### config.mk
export PLATFORM = ihp-sg13g2
export DESIGN_NAME = sqrt_request_arbiter_flat
export DESIGN_NICKNAME = d
export VERILOG_FILES = /design/src/rtl/sqrt_request_arbiter_pkg.sv /design/src/rtl/sqrt_request_arbiter_if.sv /design/src/rtl/sqrt_request_arbiter_rr_arbiter.sv /design/src/rtl/sqrt_request_arbiter.sv /design/src/flat_wrapper.sv
export SDC_FILE = /design/constraint.sdc
export NUM_CORES = 1
export LEC_CHECK = 0
export BUFFER_PORTS_ARGS = -buffer_cell sg13g2_buf_2
export CAP_MARGIN = 25
export CORE_MARGIN = 17
export CORE_UTILIZATION = 48
export CTS_CLUSTER_DIAMETER = 40
export DETAILED_ROUTE_END_ITERATION = 12
export HOLD_SLACK_MARGIN = 0.15
export PLACE_DENSITY = 0.83
export SETUP_SLACK_MARGIN = 0.2
export SLEW_MARGIN = 20
export SYNTH_ARGS = -nofsm -noshare
export SYNTH_HDL_FRONTEND = slang
export SYNTH_SLANG_ARGS = --single-unit
### constraint.sdc
create_clock -name ck -period 2.1 [get_ports ck]
set_input_delay 0.21 -clock ck [delete_from_list [all_inputs] [get_ports ck]]
set_output_delay 0.21 -clock ck [all_outputs]
set_load 0.02 [all_outputs]
### src/rtl/sqrt_request_arbiter_pkg.sv
// Shared types and constants for the square-root request arbiter.
// Package name is fixed by the CORDIC unit codebase it plugs into.
package pa_AsyncCordic;

  localparam int FP32                 = 31;
  localparam int SQRT_SYNC_STAGES     = 2;
  localparam int SQRT_TIMEOUT_DEFAULT = 1023;

  typedef enum logic [1:0] {
    IDLE   = 2'd0,
    LAUNCH = 2'd1,
    RUN    = 2'd2,
    RESP   = 2'd3
  } sqrt_arb_state_t;

endpackage

### src/rtl/sqrt_request_arbiter_if.sv
// Request, square-root unit and response signals of the arbiter.
// The arbiter connects through the slave modport; its environment uses master.
interface sqrt_request_arbiter_if #(
  parameter int N_REQ = 4,
  parameter int FP32  = pa_AsyncCordic::FP32
);
  localparam int ID_W = $clog2(N_REQ);

  logic [N_REQ-1:0]         req_valid_i;
  logic [N_REQ-1:0][FP32:0] req_data_i;
  logic [N_REQ-1:0]         req_ready_o;
  logic [FP32:0]            sqrt_data_o;
  logic                     sqrt_arst_o;
  logic                     sqrt_finished_i;
  logic [FP32:0]            sqrt_result_i;
  logic                     rsp_valid_o;
  logic                     rsp_ready_i;
  logic [ID_W-1:0]          rsp_id_o;
  logic [FP32:0]            rsp_data_o;
  logic                     rsp_timeout_o;

  modport slave (
    input  req_valid_i, req_data_i, sqrt_finished_i, sqrt_result_i, rsp_ready_i,
    output req_ready_o, sqrt_data_o, sqrt_arst_o, rsp_valid_o, rsp_id_o,
           rsp_data_o, rsp_timeout_o
  );

  modport master (
    output req_valid_i, req_data_i, sqrt_finished_i, sqrt_result_i, rsp_ready_i,
    input  req_ready_o, sqrt_data_o, sqrt_arst_o, rsp_valid_o, rsp_id_o,
           rsp_data_o, rsp_timeout_o
  );

endinterface

### src/rtl/sqrt_request_arbiter_rr_arbiter.sv
// Combinational round-robin grant: lowest valid index at or after last_id+1,
// found by rotating the request vector through a double-width copy.
module rr_arbiter #(
  parameter int N = 4
) (
  input  logic [N-1:0]         req,
  input  logic [$clog2(N)-1:0] last_id,
  output logic [N-1:0]         grant
);
  localparam int IDW = $clog2(N);

  logic [IDW-1:0] start;
  logic [2*N-1:0] dbl;
  logic [N-1:0]   rot;
  logic [N-1:0]   rot_g;
  logic [2*N-1:0] back;

  assign start = (last_id == IDW'(N - 1)) ? '0 : last_id + IDW'(1);
  assign dbl   = {req, req};
  assign rot   = N'(dbl >> start);
  // isolate lowest set bit, i.e. first requester from the start position
  assign rot_g = rot & (~rot + N'(1));
  assign back  = {rot_g, rot_g} << start;
  assign grant = N'(back >> N);

endmodule

### src/rtl/sqrt_request_arbiter.sv
// Shares one CORDIC square-root unit between N_REQ requesters, round-robin.
// Optional watchdog in RUN enabled by macro SQRT_ARB_TIMEOUT_EN.
//
// state  | meaning
// IDLE   | unit held in reset, grant offered to pending requesters
// LAUNCH | operand registered, unit still in reset for one cycle
// RUN    | unit released, waiting for synchronized finished
// RESP   | response held on the output until accepted
module sqrt_request_arbiter
  import pa_AsyncCordic::*;
#(
  parameter int N_REQ          = 4,
  parameter int FP32           = pa_AsyncCordic::FP32,
  parameter int TIMEOUT_CYCLES = SQRT_TIMEOUT_DEFAULT
) (
  input logic                  ck,
  input logic                  arst,
  sqrt_request_arbiter_if.slave bus
);
  localparam int ID_W = $clog2(N_REQ);

  sqrt_arb_state_t             state_q, state_d;
  logic [ID_W-1:0]             last_id_q;
  logic [ID_W-1:0]             grant_id;
  logic [N_REQ-1:0]            grant;
  logic [N_REQ-1:0]            req_ready;
  logic                        rsp_valid;
  logic                        accept;
  logic                        fin_sync;
  logic                        tmo_hit;
  logic [SQRT_SYNC_STAGES-1:0] fin_sync_q;
  logic [FP32:0]               data_q;
  logic [FP32:0]               rsp_data_q;
  logic [ID_W-1:0]             rsp_id_q;
  logic                        sqrt_arst_q;

  rr_arbiter #(.N(N_REQ)) u_rr (
    .req    (bus.req_valid_i),
    .last_id(last_id_q),
    .grant  (grant)
  );

  always_comb begin
    grant_id = '0;
    for (int i = 0; i < N_REQ; i++) begin
      if (grant[i]) grant_id = ID_W'(i);
    end
  end

  assign accept   = (state_q == IDLE) && (|bus.req_valid_i);
  assign fin_sync = fin_sync_q[SQRT_SYNC_STAGES-1];

  // synchronizer only samples in RUN, so a finished left over from the
  // previous operation never survives LAUNCH
  always_ff @(posedge ck or posedge arst) begin
    if (arst) begin
      fin_sync_q <= '0;
    end else if (state_q == RUN) begin
      fin_sync_q <= {fin_sync_q[SQRT_SYNC_STAGES-2:0], bus.sqrt_finished_i};
    end else begin
      fin_sync_q <= '0;
    end
  end

`ifdef SQRT_ARB_TIMEOUT_EN
  localparam int TMO_W = $clog2(TIMEOUT_CYCLES + 1);

  logic [TMO_W-1:0] tmo_cnt_q;
  logic             rsp_timeout_q;

  always_ff @(posedge ck or posedge arst) begin
    if (arst) begin
      tmo_cnt_q <= '0;
    end else if (state_q == LAUNCH) begin
      tmo_cnt_q <= '0;
    end else if (state_q == RUN) begin
      tmo_cnt_q <= tmo_cnt_q + TMO_W'(1);
    end
  end

  // counter holds the number of completed RUN cycles, so this is the last one
  assign tmo_hit = (state_q == RUN) && (tmo_cnt_q == TMO_W'(TIMEOUT_CYCLES - 1));

  always_ff @(posedge ck or posedge arst) begin
    if (arst) begin
      rsp_timeout_q <= 1'b0;
    end else if (state_q == RUN && state_d == RESP) begin
      rsp_timeout_q <= ~fin_sync;
    end
  end

  assign bus.rsp_timeout_o = rsp_timeout_q;
`else
  assign tmo_hit           = 1'b0;
  assign bus.rsp_timeout_o = 1'b0;
`endif

  always_ff @(posedge ck or posedge arst) begin
    if (arst) state_q <= IDLE;
    else      state_q <= state_d;
  end

  always_comb begin
    state_d = state_q;
    unique case (state_q)
      IDLE:    if (accept) state_d = LAUNCH;
      LAUNCH:  state_d = RUN;
      RUN:     if (fin_sync || tmo_hit) state_d = RESP;
      RESP:    if (bus.rsp_ready_i) state_d = IDLE;
      default: state_d = IDLE;
    endcase
  end

  always_comb begin
    req_ready = '0;
    rsp_valid = 1'b0;
    case (state_q)
      IDLE:    req_ready = grant;
      RESP:    rsp_valid = 1'b1;
      default: ;
    endcase
  end

  // unit reset is registered from the next state so it never glitches
  always_ff @(posedge ck or posedge arst) begin
    if (arst) begin
      last_id_q   <= ID_W'(N_REQ - 1);
      data_q      <= '0;
      rsp_id_q    <= '0;
      rsp_data_q  <= '0;
      sqrt_arst_q <= 1'b1;
    end else begin
      sqrt_arst_q <= (state_d != RUN);
      if (accept) begin
        data_q    <= bus.req_data_i[grant_id];
        rsp_id_q  <= grant_id;
        last_id_q <= grant_id;
      end
      if (state_q == RUN && state_d == RESP) begin
        rsp_data_q <= fin_sync ? bus.sqrt_result_i : '0;
      end
    end
  end

  assign bus.req_ready_o = req_ready;
  assign bus.rsp_valid_o = rsp_valid;
  assign bus.sqrt_data_o = data_q;
  assign bus.sqrt_arst_o = sqrt_arst_q;
  assign bus.rsp_id_o    = rsp_id_q;
  assign bus.rsp_data_o  = rsp_data_q;

endmodule
### src/flat_wrapper.sv
// flat-port wrapper written by rule: the top's interface ports become plain ports
module sqrt_request_arbiter_flat import pa_AsyncCordic::*;
#(
  parameter int N_REQ          = 4,
  parameter int FP32           = pa_AsyncCordic::FP32,
  parameter int TIMEOUT_CYCLES = SQRT_TIMEOUT_DEFAULT
)
  (ck, arst, bus_req_valid_i, bus_req_data_i, bus_sqrt_finished_i, bus_sqrt_result_i, bus_rsp_ready_i, bus_req_ready_o, bus_sqrt_data_o, bus_sqrt_arst_o, bus_rsp_valid_o, bus_rsp_id_o, bus_rsp_data_o, bus_rsp_timeout_o);
  sqrt_request_arbiter_if #(.N_REQ(N_REQ), .FP32(FP32)) bus_i ();
  input logic ck;
  input logic arst;
  input wire logic [$bits(bus_i.req_valid_i)-1:0] bus_req_valid_i;
  input wire logic [$bits(bus_i.req_data_i)-1:0] bus_req_data_i;
  input wire logic [$bits(bus_i.sqrt_finished_i)-1:0] bus_sqrt_finished_i;
  input wire logic [$bits(bus_i.sqrt_result_i)-1:0] bus_sqrt_result_i;
  input wire logic [$bits(bus_i.rsp_ready_i)-1:0] bus_rsp_ready_i;
  output wire logic [$bits(bus_i.req_ready_o)-1:0] bus_req_ready_o;
  output wire logic [$bits(bus_i.sqrt_data_o)-1:0] bus_sqrt_data_o;
  output wire logic [$bits(bus_i.sqrt_arst_o)-1:0] bus_sqrt_arst_o;
  output wire logic [$bits(bus_i.rsp_valid_o)-1:0] bus_rsp_valid_o;
  output wire logic [$bits(bus_i.rsp_id_o)-1:0] bus_rsp_id_o;
  output wire logic [$bits(bus_i.rsp_data_o)-1:0] bus_rsp_data_o;
  output wire logic [$bits(bus_i.rsp_timeout_o)-1:0] bus_rsp_timeout_o;
  assign bus_i.req_valid_i = bus_req_valid_i;
  assign bus_i.req_data_i = bus_req_data_i;
  assign bus_i.sqrt_finished_i = bus_sqrt_finished_i;
  assign bus_i.sqrt_result_i = bus_sqrt_result_i;
  assign bus_i.rsp_ready_i = bus_rsp_ready_i;
  assign bus_req_ready_o = bus_i.req_ready_o;
  assign bus_sqrt_data_o = bus_i.sqrt_data_o;
  assign bus_sqrt_arst_o = bus_i.sqrt_arst_o;
  assign bus_rsp_valid_o = bus_i.rsp_valid_o;
  assign bus_rsp_id_o = bus_i.rsp_id_o;
  assign bus_rsp_data_o = bus_i.rsp_data_o;
  assign bus_rsp_timeout_o = bus_i.rsp_timeout_o;
  sqrt_request_arbiter #(.N_REQ(N_REQ), .FP32(FP32), .TIMEOUT_CYCLES(TIMEOUT_CYCLES)) u_core (.ck(ck), .arst(arst), .bus(bus_i));
endmodule
==> impl_metrics.ini, run 1 <==
[status]
status = complete, but fails checks
failed_checks = max-fanout violations

[cells_and_area]
finalNetCount = 975
nFillCells = 556
final_util_pct = 76.8
area_growth_pct = 53.5
diodes = 0
ff_latch_area_um2 = 3580
multiInputGateArea_um2 = 3420
stdcell_area_um2 = 11600
drive_gt1_share_pct = 33.5

[drt]
wire_per_inst_um = 33.8
drt-vias-per-instance = 6.22
drt_pass1_iterations = 5
drc = 0
antenna_left = 0
num_vias = 5051
first_iter_violations = 365
wirelength_um = 27400

[floorplan]
die_area_um2 = 25500
io_pins = 241
tap_cells = 0
initial_core_util_pct = 50.0
fp.dieW_um = 160
core_um2 = 15200
die_y_um = 160
fp-row-count = 32

[critical_path]
cpMaxStageDelayCell = a221oi_1
crit_path_max_incr_delay_ns = 0.29
critPathTopFamily = buffers and inverters
worstPathMaxFanout = 8
cp-end-kind = flop
path_class = flop to flop
critical_path.most_common_cell = buf_1
crit_start = u_core.last_id_q[1]
path_cells = buf_2 -> nand2b_2 -> a21o_1 -> a221oi_1 -> buf_1 -> buf_1 -> or2_1 -> nand3_1 -> nand4_1
path_buf_inv = 3
reg2reg_from = u_core.last_id_q[1]
cp-start-kind = flop
cp.arrival_ns = 1.97
crit_required_ns = 2.31

[grt]
grt_max_degree = 17
grt_pass1_wl_um = 40300
grt_usage_pct = 14.2
first_global_vias = 5011
overflow = 0
antenna_found_initial = 0

[sta]
rsz0062_at_grt = no
clock.fmax_ghz = 0.570
drv_fanout = 1
hold_viol = 0
setup_viol = 0
slew_viol_final = 0
finalCritPeriodShare_pct = 83.6
skew_ns = 0.00713
tightest_slew_ns = 0.325
setup_tns_ns = 0
hold_ws_ns = 0.173
fin_crit_ns = 1.75
slew_headroom_pct = 87.0

[logic_synthesis]
ys_ff_latch = 73
synthSimpleGateAreaFrac_pct = 26.3
synth_nets = 597
syn_avg_cell_area_um2 = 17.7
netlist_area_um2 = 7580
synth_mux_area_share_pct = 15.8
synth_comb_area_leader = simple AND/OR/NAND/NOR gates
yosysWarnings = 1
ys_seq_area_share_pct = 47.2
synth-compound-area-share_pct = 3.06
synth_top_flop_cell = dfrbpq_1
synth_cells = 429
synth.distinct_cells = 30
synthXorXnorAreaFrac_pct = 0

[place]
numPortBuffers = 239
gp_congestion = 0.596
place_hpwl_um = 17900
place_area_um2 = 9670

[clocking]
clock_tree.buffer_depth = 2
cts_tree = built
h-tree-depth = 4
postCtsSetupBuffers = 0
cts_resized = 0
cts_hold_buf = 94
path_clk_slew_ns = 0.04
root_buffer = buf_4
clock_latency_ns = 0.34
clock-sinks = 73
cts_buffers = 17

[power_and_ir_drop]
power_density_nw_per_um2 = 585
internal_power_mw = 4.62
power.share.sequential_pct = 45.6
p_clk_share_pct = 14.8
p_switching_mw = 2.18
sw_frac_of_total_pct = 32.1
finalPower_mw = 6.80
ir_worst_vdd_mv = 11.7
pwr-share-comb_pct = 39.6
p_leak_nw = 345

[min_path]
hold_class = input port to flop
hp-start = bus_req_data_i[96]

[job]
maxCapViolations = 0
-- Yosys cell counts (2+ instances only) --
| library cell | n | area share (%) |
|---|---|---|
| nand2b_1 | 5 | 0.60 |
| dfrbpq_1 | 73 | 47 |
| or2_1 | 31 | 3.7 |
| buf_8 | 11 | 3.4 |
| nand4_1 | 31 | 4.5 |
| and2_1 | 6 | 0.72 |
| a21o_1 | 3 | 0.50 |
| nor2b_1 | 4 | 0.48 |
| mux2_1 | 66 | 16 |
| nand2_1 | 55 | 5.3 |
| nor2_1 | 8 | 0.77 |
| inv_1 | 8 | 0.57 |
| buf_2 | 4 | 0.48 |
| nand3_1 | 65 | 7.8 |
| o21ai_1 | 8 | 0.96 |
| nand2_2 | 10 | 1.4 |
| nor2_2 | 2 | 0.29 |
| a21oi_1 | 9 | 1.1 |
| buf_1 | 14 | 1.3 |
| buf_4 | 6 | 1.1 |
-- worst paths after layout --
kind | cells past startpoint | to | slack, ns
worst max-delay path | 9 | u_core.bus.sqrt_data_o[11] | 0.35
worst min-delay path | 4 | u_core.bus.sqrt_data_o[0] | 0.17
worst max register to register | 9 | u_core.bus.sqrt_data_o[11] | 0.35
worst min register to register | 1 | u_core.fin_sync_q[1] | 0.26
max in group asynchronous | 4 | u_core.bus.rsp_id_o[0] | 1.29
min in group asynchronous | 2 | u_core.bus.sqrt_data_o[15] | 0.24
-- per-layer routing --
layer	up-vias	wire length, um	share of wire (%)	GRT usage, %
Metal5	-	56	0.20	0.0960
Metal1	2315	-	-	-
Metal4	4	2530	9.2	2.55
Metal2	2409	13700	50	36.3
Metal3	323	11200	41	20.0
-- stage by stage --
stage               cells  setup slack, ns
detailed placement    694            0.397
floorplan             429            0.411
finish                812            0.345
CTS                   812            0.386
global placement      694            0.494
global route          812            0.211
-- registers in the layout, summed over array words and instances, names as in the netlist --
name,count
u_core.last_id_q,2
u_core.state_q,2
u_core.bus.rsp_data_o,32
u_core.bus.sqrt_arst_o,1
u_core.fin_sync_q,2
u_core.bus.rsp_id_o,2
u_core.bus.sqrt_data_o,32
-- kinds of logic (layout without fill, tap and decap cells) --
family,after synthesis,in the layout
buf+inv,44,427
compound gates,23,23
other cells,1,1
simple gates,222,222
mux,66,66
flops,73,73
-- worst reg2reg max path, stage by stage (launching register included) --
cell      delay (ns)
dfrbpq_1        0.21
buf_2           0.13
nand2b_2        0.12
a21o_1          0.13
a221oi_1        0.29
buf_1           0.26
buf_1           0.21
or2_1           0.12
nand3_1         0.11
nand4_1         0.06
-- cell type report --
type | count | area share (%)
tie cells | 1 | 0.0624
flip-flops and latches | 73 | 30.7
inverters | 8 | 0.374
clock buffers | 17 | 3.37
repair buffers | 395 | 35.7
multi-input cells | 311 | 29.4
clock inverters | 7 | 0.327
-- power by group through the flow --
| stage | Clock [mW] | Sequential [mW] | Combinational, mW |
|---|---|---|---|
| after floorplan | 0 | 3.38 | 1.33 |
| after global placement | 0 | 3.04 | 2.41 |
| after detailed placement | 0 | 3.07 | 2.47 |
| after CTS | 0.997 | 3.06 | 2.60 |
| after global routing | 1.06 | 3.14 | 2.87 |
| final | 1.01 | 3.10 | 2.69 |
-- layout by cell type (no fill, tap or decap), types with 10 or more instances in the layout --
cell type      instances
nand3_1               65
buf_8                 16
or2_1                 31
nand2_2               10
mux2_1                66
dfrbpq_1              73
nand4_1               31
buf_1                 60
buf_2                241
inv_1                 15
nand2_1               55
dlygate4sd3_1         94
Power figures use the tool's default switching activity.
==> inputs of run 2 (changes only) <==
--- a/config.mk
+++ b/config.mk
@@ -8,11 +8,11 @@
 export BUFFER_PORTS_ARGS = -buffer_cell sg13g2_buf_2
 export CAP_MARGIN = 25
 export CORE_MARGIN = 17
-export CORE_UTILIZATION = 48
+export CORE_UTILIZATION = 43
 export CTS_CLUSTER_DIAMETER = 40
 export DETAILED_ROUTE_END_ITERATION = 12
 export HOLD_SLACK_MARGIN = 0.15
-export PLACE_DENSITY = 0.83
+export PLACE_DENSITY = 0.78
 export SETUP_SLACK_MARGIN = 0.2
 export SLEW_MARGIN = 20
 export SYNTH_ARGS = -nofsm -noshare
==> constraint.sdc (replaced) <==
create_clock -name ck -period 1.5 [get_ports ck]
set_input_delay 0.15 -clock ck [delete_from_list [all_inputs] [get_ports ck]]
set_output_delay 0.15 -clock ck [all_outputs]
set_load 0.02 [all_outputs]
==> run 2 against run 1 <==
Against the previous run:
- the run still ends with max-fanout violations unresolved
- non-clock buffer count rose by 98
- worst setup slack got worse by 0.19 ns
- register-to-register slack got worse by 0.19 ns
- sequential share of layout area is 4.4 points lower
- via count grew 9.1%
- design area rose by 17%
- hold slack better by 0.065 ns
- clock-buffer cell count stayed put
- first-iteration DRC count increased by 6.3%
- cell count increased by 12%
- fmax rose by 31%
- largest cell class unchanged
==> impl_metrics.ini, run 2 (same netlist as run 1, synthesis figures left out) <==
[sta]
hold_viol = 0
slew_headroom_pct = 89.5
finalCritPeriodShare_pct = 89.5
slew_viol_final = 0
fin_crit_ns = 1.34
clock.fmax_ghz = 0.745
rsz0062_at_grt = yes
tightest_slew_ns = 0.264
skew_ns = 0.00788
drv_fanout = 1
setup_viol = 0

[drt]
wire_per_inst_um = 33.5
first_iter_violations = 388
num_vias = 5513
wirelength_um = 30500
drt-vias-per-instance = 6.06
drt_pass1_iterations = 5
drc = 0
antenna_left = 0

[clocking]
root_buffer = buf_4
cts_buffers = 17
clock-sinks = 73
h-tree-depth = 4
cts_tree = built
clock_latency_ns = 0.33
path_clk_slew_ns = 0.03
clock_tree.buffer_depth = 2

[critical_path]
path_class = flop to flop
cp-end-kind = flop
cp.arrival_ns = 1.52
crit_required_ns = 1.68
worstPathMaxFanout = 7
crit_start = u_core.last_id_q[1]
reg2reg_from = u_core.last_id_q[1]
cp-start-kind = flop

[cells_and_area]
ff_latch_area_um2 = 3580
final_util_pct = 79.9
nFillCells = 585
drive_gt1_share_pct = 37.0
finalNetCount = 1073
fin_cells = 910
area_growth_pct = 79.4
layout_commonest_cell = buf_2
multiInputGateArea_um2 = 3500
most-common-layout-cells = buf_2, dlygate4sd3_1, dfrbpq_1
diodes = 0

[floorplan]
tap_cells = 0
core_um2 = 17000
die_area_um2 = 27800
die_y_um = 167
fp-row-count = 34
io_pins = 241
fp.dieW_um = 167
initial_core_util_pct = 44.5

[grt]
first_global_vias = 5312
overflow = 0
grt_usage_pct = 13.6
grt_pass1_wl_um = 41900
grt_max_degree = 17
antenna_found_initial = 0

[place]
numPortBuffers = 239
gp_congestion = 0.576
placedCellCount = 694
place_hpwl_um = 17600

[min_path]
hold_class = input port to async pin

[power_and_ir_drop]
p_leak_nw = 383
ir_worst_vdd_mv = 16.5
power_density_nw_per_um2 = 766

[status]
status = complete, but fails checks
failed_checks = max-fanout violations

[job]
maxCapViolations = 0
run 2: cell types whose count changed in the layout (fill, tap and decap cells not counted), sizes merged:
cell,change
dlygate4sd3,+68
buf,+30
run 2: final cells by class:
class / count / area share [%]
inverter: 8 / 0.333
sequential: 73 / 26.3
tie: 1 / 0.0534
clock inverter: 7 / 0.280
multi-input combinational: 311 / 25.7
timing repair buffer: 493 / 44.4
clock buffer: 17 / 2.88
run 2: layer usage:
layer	routed length (um)	share of wire [%]	track usage, %	vias up
Metal1	-	-	-	2513
Metal3	11900	39	19.4	397
Metal4	2910	9.6	1.75	10
Metal5	65	0.21	0	-
Metal2	15600	51	35.3	2593
run 2: repair_timing:
action	CTS	global route
endpoints found under the hold margin	67	15
cloned	0	0
resized for setup	32	48
setup endpoints to repair	34	64
hold buffers	147	15
setup buffers	13	17
pin swaps	7	33
run 2: worst paths after layout:
kind                       cells after the start  slack, ns                         end
min in group ck                                1       0.26        u_core.fin_sync_q[1]
min                                            3       0.24      u_core.bus.rsp_id_o[1]
min reg2reg                                    1       0.26        u_core.fin_sync_q[1]
max in group asynchronous                      4       0.91   u_core.bus.rsp_data_o[23]
max                                            9       0.16  u_core.bus.sqrt_data_o[10]
max reg2reg                                    9       0.16  u_core.bus.sqrt_data_o[10]
run 2: critical path, cell delays in order, from the launching register on:
cell and delay [ns]:
dfrbpq_2 0.22, mux2_1 0.17, a22oi_1 0.09, o21ai_1 0.09, buf_2 0.12, and2_2 0.12, buf_8 0.09, buf_16 0.08
nand3_1 0.05, nand4_1 0.16
run 2: metrics by stage:
step	hold WS (ns)	setup TNS (ns)	power, mW	worst slack (ns)	area, um^2
finish	0.237	0	10.4	0.158	13600
global route	0.232	0	10.8	0.0649	13600
CTS	0.122	0	9.65	0.186	12800
detailed placement	0.249	-0.00745	7.82	-0.00745	9750
global placement	0.248	0	7.71	0.107	9750
floorplan	0.225	0	6.58	0.262	7580
run 2: power breakdown:
group          switching (mW)  total [mW]  internal (mW)
clock                   0.592        1.41          0.817
combinational            2.27        4.64           2.38
sequential              0.407        4.37           3.96
==> inputs of run 3 (changes only) <==
--- a/config.mk
+++ b/config.mk
@@ -8,13 +8,13 @@
 export BUFFER_PORTS_ARGS = -buffer_cell sg13g2_buf_2
 export CAP_MARGIN = 25
 export CORE_MARGIN = 17
-export CORE_UTILIZATION = 43
+export CORE_UTILIZATION = 42
 export CTS_CLUSTER_DIAMETER = 40
 export DETAILED_ROUTE_END_ITERATION = 12
 export HOLD_SLACK_MARGIN = 0.15
 export PLACE_DENSITY = 0.78
-export SETUP_SLACK_MARGIN = 0.2
 export SLEW_MARGIN = 20
 export SYNTH_ARGS = -nofsm -noshare
 export SYNTH_HDL_FRONTEND = slang
+export SYNTH_HIERARCHICAL = 1
 export SYNTH_SLANG_ARGS = --single-unit
==> run 3 against run 2 <==
Against the previous run:
- the flow still finishes with violations (max-fanout violations)
- utilization shrank 11 points
- synthesized area shrank 4.5%
- via count shrank 19%
- total power shrank 8.7%
- non-clock buffer count shrank 90
- cell count shrank 14%
- highest routed layer unchanged
- combinational power shrank 18%
- critical path type is now flop to primary output
- clock skew shrank 0.0015 ns
- design area shrank 15%
- sequential share of layout area grew 4.5 points
- die area shrank 1.8%
==> impl_metrics.ini, run 3 <==
[status]
status = complete, but fails checks
failed_checks = max-fanout violations

[cells_and_area]
most-common-layout-cells = buf_2, dlygate4sd3_1, dfrbpq_1
diodes = 0
area_growth_pct = 60.4
finalNetCount = 943
final_util_pct = 69.2
stdcell_area_um2 = 11600
layout_commonest_cell = buf_2
drive_gt1_share_pct = 37.2

[critical_path]
cp-start-kind = flop
worst-r2r-cell-count = 12
path_class = flop to primary output
cp.arrival_ns = 1.26
path_buf_inv = 4
cp_num_cells = 7
reg2reg_from = u_core/last_id_q[1]
crit_required_ns = 1.35
critPathTopFamily = buffers and inverters
path_cells = inv_2 -> a21o_1 -> a221oi_1 -> buf_2 -> buf_1 -> and2_1 -> buf_2
worstPathMaxFanout = 7
critical_path.most_common_cell = buf_2
crit_end = bus_req_ready_o[2]
r2r_end = u_core/bus.sqrt_data_o[25]
rrSetupSlack_ns = 0.09
crit_start = u_core/last_id_q[1]
crit_path_max_incr_delay_ns = 0.19
cpMaxStageDelayCell = dfrbpq_1
cp-end-kind = primary output

[drt]
drc = 0
drt-vias-per-instance = 5.75
wire_per_inst_um = 31.3
wirelength_um = 24400
wl_metal2_um = 13000
first_iter_violations = 363
wl_metal3_um = 9830
dr_wl_metal4_um = 1590
num_vias = 4486
antenna_left = 0
drt_pass1_iterations = 4

[logic_synthesis]
synth_top_cell_area_share_pct = 49.4
synth_top_flop_cell = dfrbpq_1
ys_top_cells_by_area = dfrbpq_1, mux2_1, nand2b_1
synth_cells = 379
yosysMostFrequentCell = dfrbpq_1
synth.distinct_cells = 26
synthSimpleGateAreaFrac_pct = 12.1
netlist_area_um2 = 7240
synthXorXnorAreaFrac_pct = 0
syn_avg_cell_area_um2 = 19.1
synth_mux_area_share_pct = 16.0
ys_ff_latch = 73
ys_seq_area_share_pct = 49.4
synth_nets = 547
yosysWarnings = 5
post-synth-top-area-cell = dfrbpq_1
synth.cells.most_frequent = dfrbpq_1, nand2b_1, o21ai_1
synth-compound-area-share_pct = 14.3
synth_comb_area_leader = multiplexers

[clocking]
clock-sinks = 73
path_clk_slew_ns = 0.03
cts_tree = built
root_buffer = buf_4
clock_latency_ns = 0.33
cts_buffers = 17
h-tree-depth = 4
clock_tree.buffer_depth = 2

[sta]
setup_tns_ns = 0
slew_viol_final = 0
drv_fanout = 1
hold_ws_ns = 0.160
slew_headroom_pct = 90.5
tightest_slew_ns = 0.238
skew_ns = 0.00640
setup_viol = 0
hold_viol = 0
fin_crit_ns = 1.41
clock.fmax_ghz = 0.710
finalCritPeriodShare_pct = 93.9

[grt]
grt_pass1_wl_um = 34900
first_global_vias = 4443
metal4_usage_pct = 0.944
grtUsagemetal2_pct = 32.3
antenna_found_initial = 0
grt_max_degree = 17
top_usage_layer = Metal2
grt_usage_pct = 11.9
metal3_usage_pct = 16.4
overflow = 0

[floorplan]
fp-row-count = 34
io_pins = 241
core_um2 = 16800
tap_cells = 0
die_y_um = 165
die_area_um2 = 27300
fp.dieW_um = 165
initial_core_util_pct = 43.1

[place]
place_area_um2 = 9360
place_hpwl_um = 15800
numPortBuffers = 239
gp_congestion = 0.599

[power_and_ir_drop]
p_leak_nw = 447
power_density_nw_per_um2 = 820
ir_worst_vdd_mv = 8.31

[min_path]
hold_class = input port to flop
hp-start = bus_req_data_i[95]

[job]
maxCapViolations = 0
==> run 3: cell types whose count changed after synthesis, moves of 28 or more <==
cell / previous run / this run
nand4_1: 31 / 0
nand3_1: 65 / 2
o21ai_1: 8 / 70
or2_1: 31 / 1
nand2b_1: 5 / 70
nand2_1: 55 / 1
a21oi_1: 9 / 37
==> run 3: how the worst min path moves through the flow <==
stage	end	slack (ns)	depth (start not counted)
floorplan	u_core/state_q[1]	0.22	1
global placement	u_core/fin_sync_q[1]	0.26	1
detailed placement	u_core/fin_sync_q[1]	0.25	1
CTS	u_core/bus.sqrt_data_o[12]	0.15	5
global route	u_core/bus.sqrt_data_o[31]	0.15	4
finish	u_core/bus.sqrt_data_o[31]	0.16	4
==> run 3: stage by stage <==
| stage | setup WS (ns) | power [mW] | instances |
|---|---|---|---|
| floorplan | 0.241 | 6.66 | 379 |
| global placement | 0.0765 | 7.72 | 645 |
| detailed placement | 0.00190 | 7.82 | 645 |
| CTS | 0.00694 | 9.37 | 775 |
| global route | -0.00436 | 10.0 | 780 |
| finish | 0.0915 | 9.52 | 780 |
==> run 3: final cells by class <==
class / count / area [um^2]
Sequential cell: 73 / 3580
Clock buffer: 17 / 392
Clock inverter: 7 / 38.1
Multi-Input combinational cell: 270 / 3070
Fill cell: 725 / 5170
Timing Repair Buffer: 403 / 4460
Tie cell: 1 / 7.26
Inverter: 9 / 56.2
==> run 3: report_power, final <==
part | internal (mW) | switching [mW]
Combinational | 1.89 | 1.94
Sequential | 3.97 | 0.365
Clock | 0.817 | 0.540
Total | 6.67 | 2.84
==> run 3: worst min-delay path, cell delays in order <==
cell and delay (ns):
buf_2 0.05, o21ai_1 0.08, a21oi_1 0.06, mux2_1 0.09
==> run 3: metal layers <==
metal / up-vias / part of all wire, %
Metal1: 2170 / -
Metal2: 2099 / 53
Metal3: 213 / 40
Metal4: 4 / 6.5
Metal5: - / 0.18
==> run 3: cells by family after synthesis <==
logic type / Yosys count
and+or+nand+nor: 94
muxes: 64
buffers and inverters: 35
AOI/OAI and AO/OA: 112
DFF: 73
other: 1
==> run 3: repair_timing <==
item	in CTS	in global routing
cloned	0	0
hold endpoints to repair	69	1
resized for setup	0	9
hold buffers	104	1
setup endpoints to repair	1	31
pin swaps	1	2
setup buffers	2	4
